--- config.mk ---
export PLATFORM = asap7
export DESIGN_NAME = inst_queue
export DESIGN_NICKNAME = d
export VERILOG_FILES = /design/src/rtl/inst_queue.sv
export SDC_FILE = /design/constraint.sdc
export NUM_CORES = 1
export LEC_CHECK = 0
export ABC_AREA = 1
export BUFFER_PORTS_ARGS = -buffer_cell BUFx2_ASAP7_75t_R
export CAP_MARGIN = 5
export CORE_MARGIN = 2
export CORE_UTILIZATION = 50
export CORNER = TC
export CTS_CLUSTER_SIZE = 25
export DETAILED_ROUTE_END_ITERATION = 10
export PLACE_DENSITY_LB_ADDON = 0.12
export SETUP_SLACK_MARGIN = 10.0
export SYNTH_ARGS = -nofsm -noshare
export SYNTH_HDL_FRONTEND = slang
export SYNTH_SLANG_ARGS = --single-unit
--- constraint.sdc ---
# times in ps, capacitances in fF
create_clock -name clk -period 417 [get_ports clk]
set_input_delay 0 -clock clk [delete_from_list [all_inputs] [get_ports clk]]
set_output_delay 0 -clock clk [all_outputs]
set_load 10 [all_outputs]
--- src/rtl/inst_queue.sv ---
// inst_queue: fetch/decode decoupling queue replacing the IF/ID register.
// Circular buffer of DEPTH entries {pc, pcp4, inst, excp} with valid/ready
// handshakes on both sides, branch delay-slot tracking across pops, flush
// and delay-slot nullification (clrslot).
// Optional feature macro: INST_QUEUE_PASSRDY_EN lets a full queue accept a
// push in the same cycle that the head pops (adds an id_ready->if_ready path).
module inst_queue #(
    parameter int DEPTH = 4,
    parameter int AW    = 32,
    parameter int DW    = 32,
    parameter int EW    = 8
) (
    input  logic                     clk,
    input  logic                     rst,
    input  logic                     flush,
    input  logic                     clrslot,
    input  logic                     if_valid,
    output logic                     if_ready,
    input  logic [AW-1:0]            if_pc,
    input  logic [AW-1:0]            if_pcp4,
    input  logic [DW-1:0]            if_inst,
    input  logic [EW-1:0]            if_excp,
    input  logic                     id_ready,
    input  logic                     id_isbranch,
    output logic                     id_valid,
    output logic                     id_null,
    output logic [AW-1:0]            id_pc,
    output logic [AW-1:0]            id_pcp4,
    output logic [DW-1:0]            id_inst,
    output logic [EW-1:0]            id_excp,
    output logic                     id_inslot,
    output logic [$clog2(DEPTH):0]   occupancy
);

    localparam int PW = $clog2(DEPTH);
    localparam logic [PW:0] FULL_CNT = (PW+1)'(DEPTH);
    localparam logic [PW:0] PTR_ONE  = (PW+1)'(1);

    typedef struct packed {
        logic [EW-1:0] excp;
        logic [DW-1:0] inst;
        logic [AW-1:0] pcp4;
        logic [AW-1:0] pc;
    } entry_t;

    // Pointers carry one extra wrap bit so full and empty are distinguishable.
    logic [PW:0]   wr_ptr;
    logic [PW:0]   rd_ptr;
    logic [PW-1:0] wr_idx;
    logic [PW-1:0] rd_idx;
    logic          full;
    logic          empty;
    logic          push;
    logic          pop;
    logic          drop;
    logic          rd_adv;
    logic          slot_flag;
    entry_t        head;
    entry_t        mem [DEPTH];

    assign wr_idx    = wr_ptr[PW-1:0];
    assign rd_idx    = rd_ptr[PW-1:0];
    assign occupancy = wr_ptr - rd_ptr;
    assign full      = (occupancy == FULL_CNT);
    assign empty     = (occupancy == '0);

    assign id_valid  = !empty;
    assign id_null   = empty;
    assign id_inslot = slot_flag & id_valid;

    // flush overrides every other action in the cycle.
    assign pop    = id_valid & id_ready & !flush;
    // A nullified delay slot leaves the queue regardless of id_ready.
    assign drop   = clrslot & id_inslot & !flush;
    assign rd_adv = pop | drop;

`ifdef INST_QUEUE_PASSRDY_EN
    assign if_ready = !full | pop;
`else
    assign if_ready = !full;
`endif

    assign push = if_valid & if_ready & !flush;

    // Pointer update: flush empties the queue by catching rd_ptr up to wr_ptr.
    always_ff @(posedge clk or posedge rst) begin
        if (rst) begin
            wr_ptr <= '0;
            rd_ptr <= '0;
        end else if (flush) begin
            rd_ptr <= wr_ptr;
        end else begin
            if (push) begin
                wr_ptr <= wr_ptr + PTR_ONE;
            end
            if (rd_adv) begin
                rd_ptr <= rd_ptr + PTR_ONE;
            end
        end
    end

    // Delay-slot flag: the entry after a consumed branch sits in its slot.
    always_ff @(posedge clk or posedge rst) begin
        if (rst) begin
            slot_flag <= 1'b0;
        end else if (flush || drop) begin
            slot_flag <= 1'b0;
        end else if (pop) begin
            slot_flag <= id_isbranch;
        end
    end

    // Entry storage is data only; validity comes from the pointers.
    always_ff @(posedge clk) begin
        if (push) begin
            mem[wr_idx] <= '{excp: if_excp, inst: if_inst, pcp4: if_pcp4, pc: if_pc};
        end
    end

    // Head read-out, forced to zero when the queue holds nothing.
    always_comb begin
        head = '0;
        if (!empty) begin
            head = mem[rd_idx];
        end
        id_pc   = head.pc;
        id_pcp4 = head.pcp4;
        id_inst = head.inst;
        id_excp = head.excp;
    end

endmodule

==> impl_metrics.env, run 1 <==
export IMPL_status="finished, violations left"
export IMPL_violations="slew limit, setup timing"
export IMPL_clock_latency_ps=99
export IMPL_stdcell_count=3500
export IMPL_viasPerCell=7.58
export IMPL_drive_gt1_frac=0.294
export IMPL_setup_slack_ps=-201
export IMPL_worstHoldStart="flush"
export IMPL_grt_use_total=0.114
export IMPL_crit_type="flop to output port"
export IMPL_core_area_sq_um=620
export IMPL_wl_microns=8850
export IMPL_crit_path_max_incr_delay_ps=95
export IMPL_yosys_warnings=1
export IMPL_die_w_microns=29.0
export IMPL_rows=92
export IMPL_tightest_slew_ps=690
export IMPL_hold_viol_final=0
export IMPL_regToRegSetupSlack_ps=-154
export IMPL_avgSynthCellArea_sq_um=0.119
export IMPL_drt_iter0_drc=558
export IMPL_cpMostUsedCell="AO21x1"
export IMPL_dp_hpwl_microns=4300
export IMPL_multiInputGateArea_sq_um=163
export IMPL_chipHeight_microns=29.0
export IMPL_post_route_min_period_ps=618
export IMPL_regToRegEndpoint="rd_ptr[2]"
export IMPL_grt_max_degree=211
export IMPL_gp_congestion=0.539
export IMPL_path_cells="BUFx3 > BUFx12f > AO21x1 > AO21x1 > AOI21x1 > BUFx6f"
export IMPL_clockBufferDepth=3
export IMPL_hold_ws_ps=0.447
export IMPL_finalClockSkew_ps=13.2
export IMPL_antenna_left=0
export IMPL_synth_cell_types=25
export IMPL_cp_arrival_ps=618
export IMPL_dp_cells=2832
export IMPL_cts_root_buf="BUFx8"
export IMPL_setup_violations=201
export IMPL_htreeDepth=1
export IMPL_vias=26500
export IMPL_first_pass_iters=4
export IMPL_hold_path_end="rd_ptr[1]"
export IMPL_finalCritPeriodShare=1.48
export IMPL_crit_path_top_delay_cell="AO21x1"
export IMPL_clock_sinks=423
export IMPL_cp_required_ps=417
export IMPL_drc=0
export IMPL_cts_tree="built"
export IMPL_initial_utilization=0.505
export IMPL_grt_ovfl_total=0
export IMPL_syn_inst=2623
export IMPL_regToRegStartpoint="rd_ptr[0]"
export IMPL_ys_seq_area_frac=0.396
export IMPL_setup_tns_ps=-12851
export IMPL_cts_clk_slew_worst_paths_ps=26
export IMPL_synth_area_sq_um=313
export IMPL_wire_per_inst_microns=2.53
export IMPL_end_kind="output port"
export IMPL_hp_class="primary input to flop"
export IMPL_synth_seq_cells=423
export IMPL_hold_depth=8
export IMPL_numPortBuffers=221
export IMPL_cts_made_buffers=24
export IMPL_max_slew_margin_rel=-1.15
export IMPL_grt_pass1_wl_microns=12600
export IMPL_finalNetCount=3413
export IMPL_io_pins=222
export IMPL_num_fill_cells=3264
export IMPL_diodes=0
export IMPL_fin_util=0.645
export IMPL_critPathLaunchType="flop"
export IMPL_seqCellArea_sq_um=124
export IMPL_areaGrowthSynthToFinish_pct=27.6
export IMPL_dieArea_sq_um=843
export IMPL_max_freq_mhz=1620
export IMPL_worstPathMaxFanout=210
export IMPL_cap_violations=0
export IMPL_grt_pass1_vias=24100
export IMPL_r2r_worst_path_cells=8
export IMPL_slew_violations=276
export IMPL_rsz0062_at_grt="yes"
-- placed cells by master, fill, tap and decap left out, types with 6 or more instances in the layout --
cell,netlist,routed
AO21x1,834,834
BUFx2,206,647
NAND2x1,423,421
OR3x1,417,417
DFFHQNx1,416,416
BUFx6f,4,140
INVx1,120,114
AOI21x1,106,106
BUFx12f,1,61
BUFx3,38,36
BUFx16f,0,25
BUFx4f,13,13
XOR2x2,7,8
NOR2x1,7,7
BUFx4,0,7
DFFASRHQNx1,7,7
TIEHIx1,1,7
OAI21x1,6,6
INVx3,0,6
-- final cells by class --
| class | instances | share of cell area |
|---|---|---|
| clock buffer | 40 | 0.0252 |
| clock inverter | 1 | 0.000182 |
| inverter | 122 | 0.0145 |
| multi-input combinational | 1815 | 0.408 |
| sequential | 423 | 0.310 |
| tap | 184 | 0.0134 |
| tie | 7 | 0.000766 |
| timing repair buffer | 902 | 0.225 |
| timing repair inverter | 6 | 0.00190 |
-- cell usage after synthesis --
library cell,number,area [sq um]
DFFASRHQNx1,7,2.65
NOR2x1,7,0.612
OAI21x1,6,0.700
BUFx3,38,3.32
FAx1,1,0.204
NOR2x2,1,0.146
TIEHIx1,1,0.0437
BUFx4f,13,1.52
NAND2x1,423,37.0
INVx2,2,0.117
AOI21x1,106,12.4
BUFx2,206,15.0
XOR2x2,7,1.12
BUFx6f,4,0.583
DFFHQNx1,416,121
OR3x1,417,36.5
AO21x1,834,73.0
NAND3x1,3,0.481
INVx1,120,5.25
BUFx12f,1,0.262
NAND2x2,2,0.292
XOR2x1,1,0.175
AND2x2,4,0.350
OA21x2,2,0.204
AND3x1,1,0.0875
-- state kept, by name, summed over array words and instances, names as in the netlist --
register / flops
wr_ptr: 3
rd_ptr: 3
mem: 416
slot_flag: 1
-- cell families after synthesis --
kind of cell | share of synthesized area
AND/OR/NAND/NOR | 0.241
flip-flops | 0.396
XOR/XNOR | 0.00414
AO/OA/AOI/OAI | 0.275
other | 0.000140
adder cells (fa/ha/maj) | 0.000652
buffers and inverters | 0.0832
-- through the flow --
stage          cell area [sq um]  setup WS (ps)
4_1_cts                      382          -16.9
3_3_place_gp                 322           22.7
2_1_floorplan                315          -45.7
3_5_place_dp                 322           18.4
6_report                     400           -201
5_1_grt                      400           -189
-- repair_timing --
item / 4_1_cts / 5_1_grt
gates resized for setup: 296 / 256
cloned: 1 / 48
setup buffers: 6 / 31
pin swaps: 2 / 154
endpoints found under the setup margin: 105 / 234
hold endpoints to repair: 429 / 3
hold buffers: 556 / 2
-- worst max-delay path: cells and delay by family (launching register included) --
kind	cells	cell delay, ps
AOI/OAI and AO/OA	3	139
buffers and inverters	3	87
DFF	1	78
-- worst max path at each step --
stage / from / endpoint / slack (ps) / depth (start not counted)
2_1_floorplan: rd_ptr[0] / mem[0][0] / -46 / 15
3_3_place_gp: rd_ptr[0] / mem[0][38] / 23 / 11
3_5_place_dp: rd_ptr[0] / mem[0][38] / 18 / 11
4_1_cts: rd_ptr[0] / id_inst[19] / -17 / 10
5_1_grt: rd_ptr[0] / id_inst[1] / -189 / 6
6_report: rd_ptr[0] / id_inst[1] / -201 / 6
-- layer usage --
metal  GRT usage  wire (microns)  vias up
M1             -               -    10200
M2         0.260            3100    14400
M3         0.251            4580     1736
M4        0.0208             970      186
M5        0.0173             202        0
M6             0               0        0
M7             0               0        -
Power of run 1 is left out: the tool's default activity adds up to more than one toggle a clock period on the data nets, which glitch-free logic cannot reach.
==> run 2: changes to the inputs <==
--- a/config.mk
+++ b/config.mk
@@ -9,7 +9,7 @@
 export BUFFER_PORTS_ARGS = -buffer_cell BUFx2_ASAP7_75t_R
 export CAP_MARGIN = 5
 export CORE_MARGIN = 2
-export CORE_UTILIZATION = 50
+export CORE_UTILIZATION = 54
 export CORNER = TC
 export CTS_CLUSTER_SIZE = 25
 export DETAILED_ROUTE_END_ITERATION = 10
==> impl_metrics.env, run 2 (same netlist as run 1, synthesis figures left out) <==
export IMPL_vias=25900
export IMPL_io_pins=222
export IMPL_end_kind="output port"
export IMPL_max_freq_mhz=2130
export IMPL_cp_arrival_ps=468
export IMPL_tightest_slew_ps=323
export IMPL_layout_common_cells="AO21x1 (834), BUFx2 (571), NAND2x1 (421), OR3x1 (417), DFFHQNx1 (416)"
export IMPL_gp_congestion=0.541
export IMPL_crit_path_top_delay_cell="DFFASRHQNx1"
export IMPL_regToRegEndpoint="rd_ptr[1]"
export IMPL_clock_sinks=423
export IMPL_crit_type="flop to output port"
export IMPL_antenna_left=0
export IMPL_finalNetCount=3275
export IMPL_chipHeight_microns=28.1
export IMPL_cts_root_buf="BUFx8"
export IMPL_clock_latency_ps=95
export IMPL_slew_violations=8
export IMPL_wire_per_inst_microns=2.53
export IMPL_core_area_sq_um=571
export IMPL_stdcell_count=3354
export IMPL_grt_pass1_wl_microns=12500
export IMPL_crit_end="id_inst[21]"
export IMPL_setup_violations=103
export IMPL_r2r_worst_path_cells=11
export IMPL_drt_iter0_drc=574
export IMPL_initial_utilization=0.549
export IMPL_crit_path_max_incr_delay_ps=75
export IMPL_viasPerCell=7.72
export IMPL_post_place_ws_ps=15.2
export IMPL_post_route_min_period_ps=468
export IMPL_grt_max_degree=211
export IMPL_dp_hpwl_microns=4200
export IMPL_diodes=0
export IMPL_setup_slack_ps=-51.5
export IMPL_hold_depth=8
export IMPL_drive_gt1_frac=0.264
export IMPL_drc=0
export IMPL_regToRegStartpoint="rd_ptr[0]"
export IMPL_cts_made_buffers=23
export IMPL_numPortBuffers=221
export IMPL_top_register="mem"
export IMPL_first_pass_iters=5
export IMPL_cp_required_ps=417
export IMPL_worstPathMaxFanout=210
export IMPL_grt_ovfl_total=0
export IMPL_dieArea_sq_um=789
export IMPL_finalClockSkew_ps=9.87
export IMPL_wl_microns=8480
export IMPL_cap_violations=0
export IMPL_reg_largest_list="mem (416), rd_ptr (3), wr_ptr (3)"
export IMPL_cts_clk_slew_worst_paths_ps=18
export IMPL_grt_pass1_vias=23600
export IMPL_rows=88
export IMPL_hold_viol_final=0
export IMPL_die_w_microns=28.1
export IMPL_cp_startpoint="rd_ptr[0]"
export IMPL_clockBufferDepth=3
export IMPL_areaGrowthSynthToFinish_pct=21.7
export IMPL_critPathLaunchType="flop"
export IMPL_setup_tns_ps=-2435
export IMPL_cpMostUsedCell="AO21x1"
export IMPL_path_cells="BUFx3 > BUFx16f > AO21x1 > AO21x1 > AOI21x1 > BUFx4f"
export IMPL_rsz0062_at_grt="yes"
export IMPL_violations="slew limit, setup timing"
export IMPL_regToRegSetupSlack_ps=-45
export IMPL_max_slew_margin_rel=-0.00913
export IMPL_dp_cells=2820
export IMPL_hp_class="primary input to flop"
export IMPL_fin_area_sq_um=381
export IMPL_cts_tree="built"
export IMPL_final_common_cell="AO21x1"
export IMPL_largest_reg_flops=416
export IMPL_grt_use_total=0.119
export IMPL_htreeDepth=1
export IMPL_finalCritPeriodShare=1.12
export IMPL_postPlaceCellArea_sq_um=321
export IMPL_status="finished, violations left"
-- run 2: metrics by stage --
step	utilization	hold slack, ps
2_1_floorplan	-	-6.42
3_3_place_gp	0.563	19.3
3_5_place_dp	0.563	19.8
4_1_cts	0.652	1.34
5_1_grt	0.668	3.15
6_report	0.668	4.90
-- run 2: worst max-delay path: cells and delay by family, from the launching register on --
kind,cells,cell delay [ps]
AOI/OAI and AO/OA,3,100
buffers and inverters,3,100
DFF,1,75
-- run 2: worst min path at each step --
| stage | start | end | slack (ps) |
|---|---|---|---|
| CTS | if_inst[3] | mem[3][67] | 1 |
| finish | if_pc[15] | mem[3][15] | 5 |
| floorplan | rst | rd_ptr[0] | -6 |
| global placement | rst | wr_ptr[2] | 19 |
| global route | if_pc[14] | mem[2][14] | 3 |
| detailed placement | rst | wr_ptr[1] | 20 |
-- run 2: final cells by class --
| cell class | count | area, sq um |
|---|---|---|
| Fill cell | 3006 | 190 |
| Inverter | 122 | 5.72 |
| Clock inverter | 4 | 0.292 |
| Sequential cell | 423 | 124 |
| Clock buffer | 36 | 9.08 |
| Timing Repair inverter | 3 | 0.262 |
| Tap cell | 176 | 5.13 |
| Tie cell | 7 | 0.306 |
| Timing Repair Buffer | 768 | 73.2 |
| Multi-Input combinational cell | 1815 | 163 |
-- run 2: timing repair --
item                       in CTS  in global routing
pin swaps                       1                 37
hold buffers                  452                  0
setup buffers                   8                  7
setup endpoints to repair     105                479
resized for setup             292                110
hold endpoints to repair      427                  0
gates cloned                    4                 23
-- run 2: metal layers --
metal | vias to the layer above | track usage | wire length (microns)
M1 | 9937 | - | -
M2 | 14000 | 0.267 | 2920
M3 | 1789 | 0.262 | 4330
M4 | 208 | 0.0224 | 980
M5 | 4 | 0.0211 | 246
M6 | 0 | 0 | 0
M7 | - | 0 | 0
Power of run 2 is left out for the same reason.
==> run 3: changes to the inputs <==
--- a/config.mk
+++ b/config.mk
@@ -5,7 +5,6 @@
 export SDC_FILE = /design/constraint.sdc
 export NUM_CORES = 1
 export LEC_CHECK = 0
-export ABC_AREA = 1
 export BUFFER_PORTS_ARGS = -buffer_cell BUFx2_ASAP7_75t_R
 export CAP_MARGIN = 5
 export CORE_MARGIN = 2
==> impl_metrics.env, run 3 <==
export IMPL_cp_required_ps=417
export IMPL_wl_microns=7980
export IMPL_hold_depth=7
export IMPL_first_pass_iters=4
export IMPL_cp_startpoint="rd_ptr[1]"
export IMPL_numPortBuffers=221
export IMPL_regToRegEndpoint="mem[3][78]"
export IMPL_synth_cell_types=34
export IMPL_cts_made_buffers=23
export IMPL_rows=88
export IMPL_hold_ws_ps=1.30
export IMPL_finalClockSkew_ps=8.68
export IMPL_worstHoldStart="if_pcp4[14]"
export IMPL_cts_clk_slew_worst_paths_ps=21
export IMPL_antenna_left=0
export IMPL_status="finished, violations left"
export IMPL_grt_pass1_wl_microns=11900
export IMPL_drive_gt1_frac=0.449
export IMPL_cts_tree="built"
export IMPL_grt_use_total=0.114
export IMPL_synth_area_sq_um=311
export IMPL_areaGrowthSynthToFinish_pct=25.9
export IMPL_max_freq_mhz=2180
export IMPL_final_common_cell="BUFx2"
export IMPL_r2r_worst_path_cells=10
export IMPL_end_kind="output port"
export IMPL_regToRegSetupSlack_ps=-2
export IMPL_layout_common_cells="BUFx2 (816), NAND2x1 (613), DFFHQNx1 (416), OAI22x1 (415), INVx1 (215)"
export IMPL_violations="slew limit, setup timing"
export IMPL_cap_violations=0
export IMPL_syn_inst=2268
export IMPL_grt_pass1_vias=21900
export IMPL_crit_type="flop to output port"
export IMPL_setup_violations=76
export IMPL_finalNetCount=3181
export IMPL_fin_util=0.689
export IMPL_post_route_min_period_ps=458
export IMPL_wire_per_inst_microns=2.45
export IMPL_hold_path_end="mem[1][46]"
export IMPL_worstPathMaxFanout=158
export IMPL_largest_reg_flops=416
export IMPL_setup_slack_ps=-41.2
export IMPL_yosys_warnings=1
export IMPL_rsz0062_at_grt="yes"
export IMPL_chipHeight_microns=28.0
export IMPL_initial_utilization=0.548
export IMPL_hold_viol_final=0
export IMPL_die_w_microns=28.0
export IMPL_synthArstFlopShare=0.0165
export IMPL_diodes=0
export IMPL_core_area_sq_um=568
export IMPL_ys_seq_area_frac=0.398
export IMPL_critPathLaunchType="flop"
export IMPL_synth_top_cell_area_share=0.390
export IMPL_dp_hpwl_microns=4460
export IMPL_top_register="mem"
export IMPL_tightest_slew_ps=425
export IMPL_drt_iter0_drc=553
export IMPL_clock_latency_ps=94
export IMPL_multiInputGateArea_sq_um=157
export IMPL_vias=24500
export IMPL_ys_flop_type="DFFHQNx1"
export IMPL_seqCellArea_sq_um=124
export IMPL_avgSynthCellArea_sq_um=0.137
export IMPL_drc=0
export IMPL_synth_most_common_cell="NAND2x1"
export IMPL_dieArea_sq_um=784
export IMPL_synth_area_leaders="DFFHQNx1 (39%), OAI22x1 (19%), NAND2x1 (18%)"
export IMPL_viasPerCell=7.53
export IMPL_num_fill_cells=2705
export IMPL_slew_violations=41
export IMPL_clockBufferDepth=3
export IMPL_cts_root_buf="BUFx8"
export IMPL_reg_largest_list="mem (416), rd_ptr (3), wr_ptr (3)"
export IMPL_io_pins=222
export IMPL_synth_commonest_cells="NAND2x1 (626), DFFHQNx1 (416), OAI22x1 (415)"
export IMPL_gp_congestion=0.577
export IMPL_grt_ovfl_total=0
export IMPL_hp_class="primary input to flop"
export IMPL_cp_arrival_ps=458
export IMPL_finalCritPeriodShare=1.10
export IMPL_synth_seq_cells=423
export IMPL_htreeDepth=1
export IMPL_max_slew_margin_rel=-0.329
export IMPL_clock_sinks=423
export IMPL_regToRegStartpoint="wr_ptr[1]"
export IMPL_grt_max_degree=159
export IMPL_synth_area_leader_cell="DFFHQNx1"
[run 3: cell types whose count changed after synthesis, moves of 103 or more]
| cell | before | now |
|---|---|---|
| AO21x1 | 834 | 1 |
| OAI22x1 | 0 | 415 |
| OR3x1 | 417 | 2 |
| OA211x2 | 0 | 214 |
| NAND2x1 | 423 | 626 |
| AOI21x1 | 106 | 1 |
| OA21x2 | 2 | 105 |
[run 3: logic make-up after synthesis]
logic type               Yosys count  share of synthesized area
buffers and inverters            444                      0.100
XOR/XNOR                           7                    0.00375
adder cells (fa/ha/maj)            1                   0.000656
flip-flops                       423                      0.398
other                              1                   0.000141
AO/OA/AOI/OAI                    747                      0.315
AND/OR/NAND/NOR                  645                      0.182
[run 3: repair_timing]
item / 4_1_cts / 5_1_grt
setup buffers: 6 / 2
cloned: 2 / 4
setup endpoints to repair: 107 / 107
gates resized for setup: 197 / 141
pin swaps: 2 / 6
hold buffers: 511 / 189
endpoints found under the hold margin: 428 / 142
[run 3: cell type report]
| type | instances | area share |
|---|---|---|
| Tap cell | 176 | 0.0131 |
| Multi-Input combinational cell | 1400 | 0.400 |
| Tie cell | 7 | 0.000782 |
| Timing Repair inverter | 3 | 0.000856 |
| Inverter | 221 | 0.0252 |
| Timing Repair Buffer | 990 | 0.218 |
| Clock inverter | 5 | 0.00115 |
| Sequential cell | 423 | 0.316 |
| Clock buffer | 34 | 0.0237 |
[run 3: worst max path at each step]
stage / to / slack [ps] / cells past startpoint
floorplan: mem[0][59] / 11 / 14
global placement: id_inst[7] / 34 / 9
detailed placement: id_inst[8] / 28 / 9
CTS: id_pcp4[23] / 3 / 10
global route: id_pcp4[21] / -36 / 5
finish: id_excp[1] / -41 / 6
[run 3: routing by layer]
layer	up-vias	wire, microns	GRT usage
M3	1431	4140	0.247
M4	194	779	0.0243
M7	-	0	0
M1	9358	-	-
M5	0	221	0.0188
M6	0	0	0
M2	13500	2840	0.260
[run 3: per-stage QoR]
stage,setup slack [ps],std cells,area [sq um],TNS (ps)
final,-41.2,3259,392,-1739
after detailed placement,27.7,2506,320,0
after global routing,-36.0,3259,392,-1626
after CTS,2.91,3064,372,0
after floorplan,11.0,2274,312,0
after global placement,34.5,2506,320,0
[run 3: worst max-delay path, cell delays in order, from the launching register on]
cell and delay (ps):
DFFASRHQNx1 65, BUFx6f 35, BUFx16f 37, NAND2x2 47, OA211x2 34, OA21x2 25, BUFx3 29
Power of run 3 is left out for the same reason.
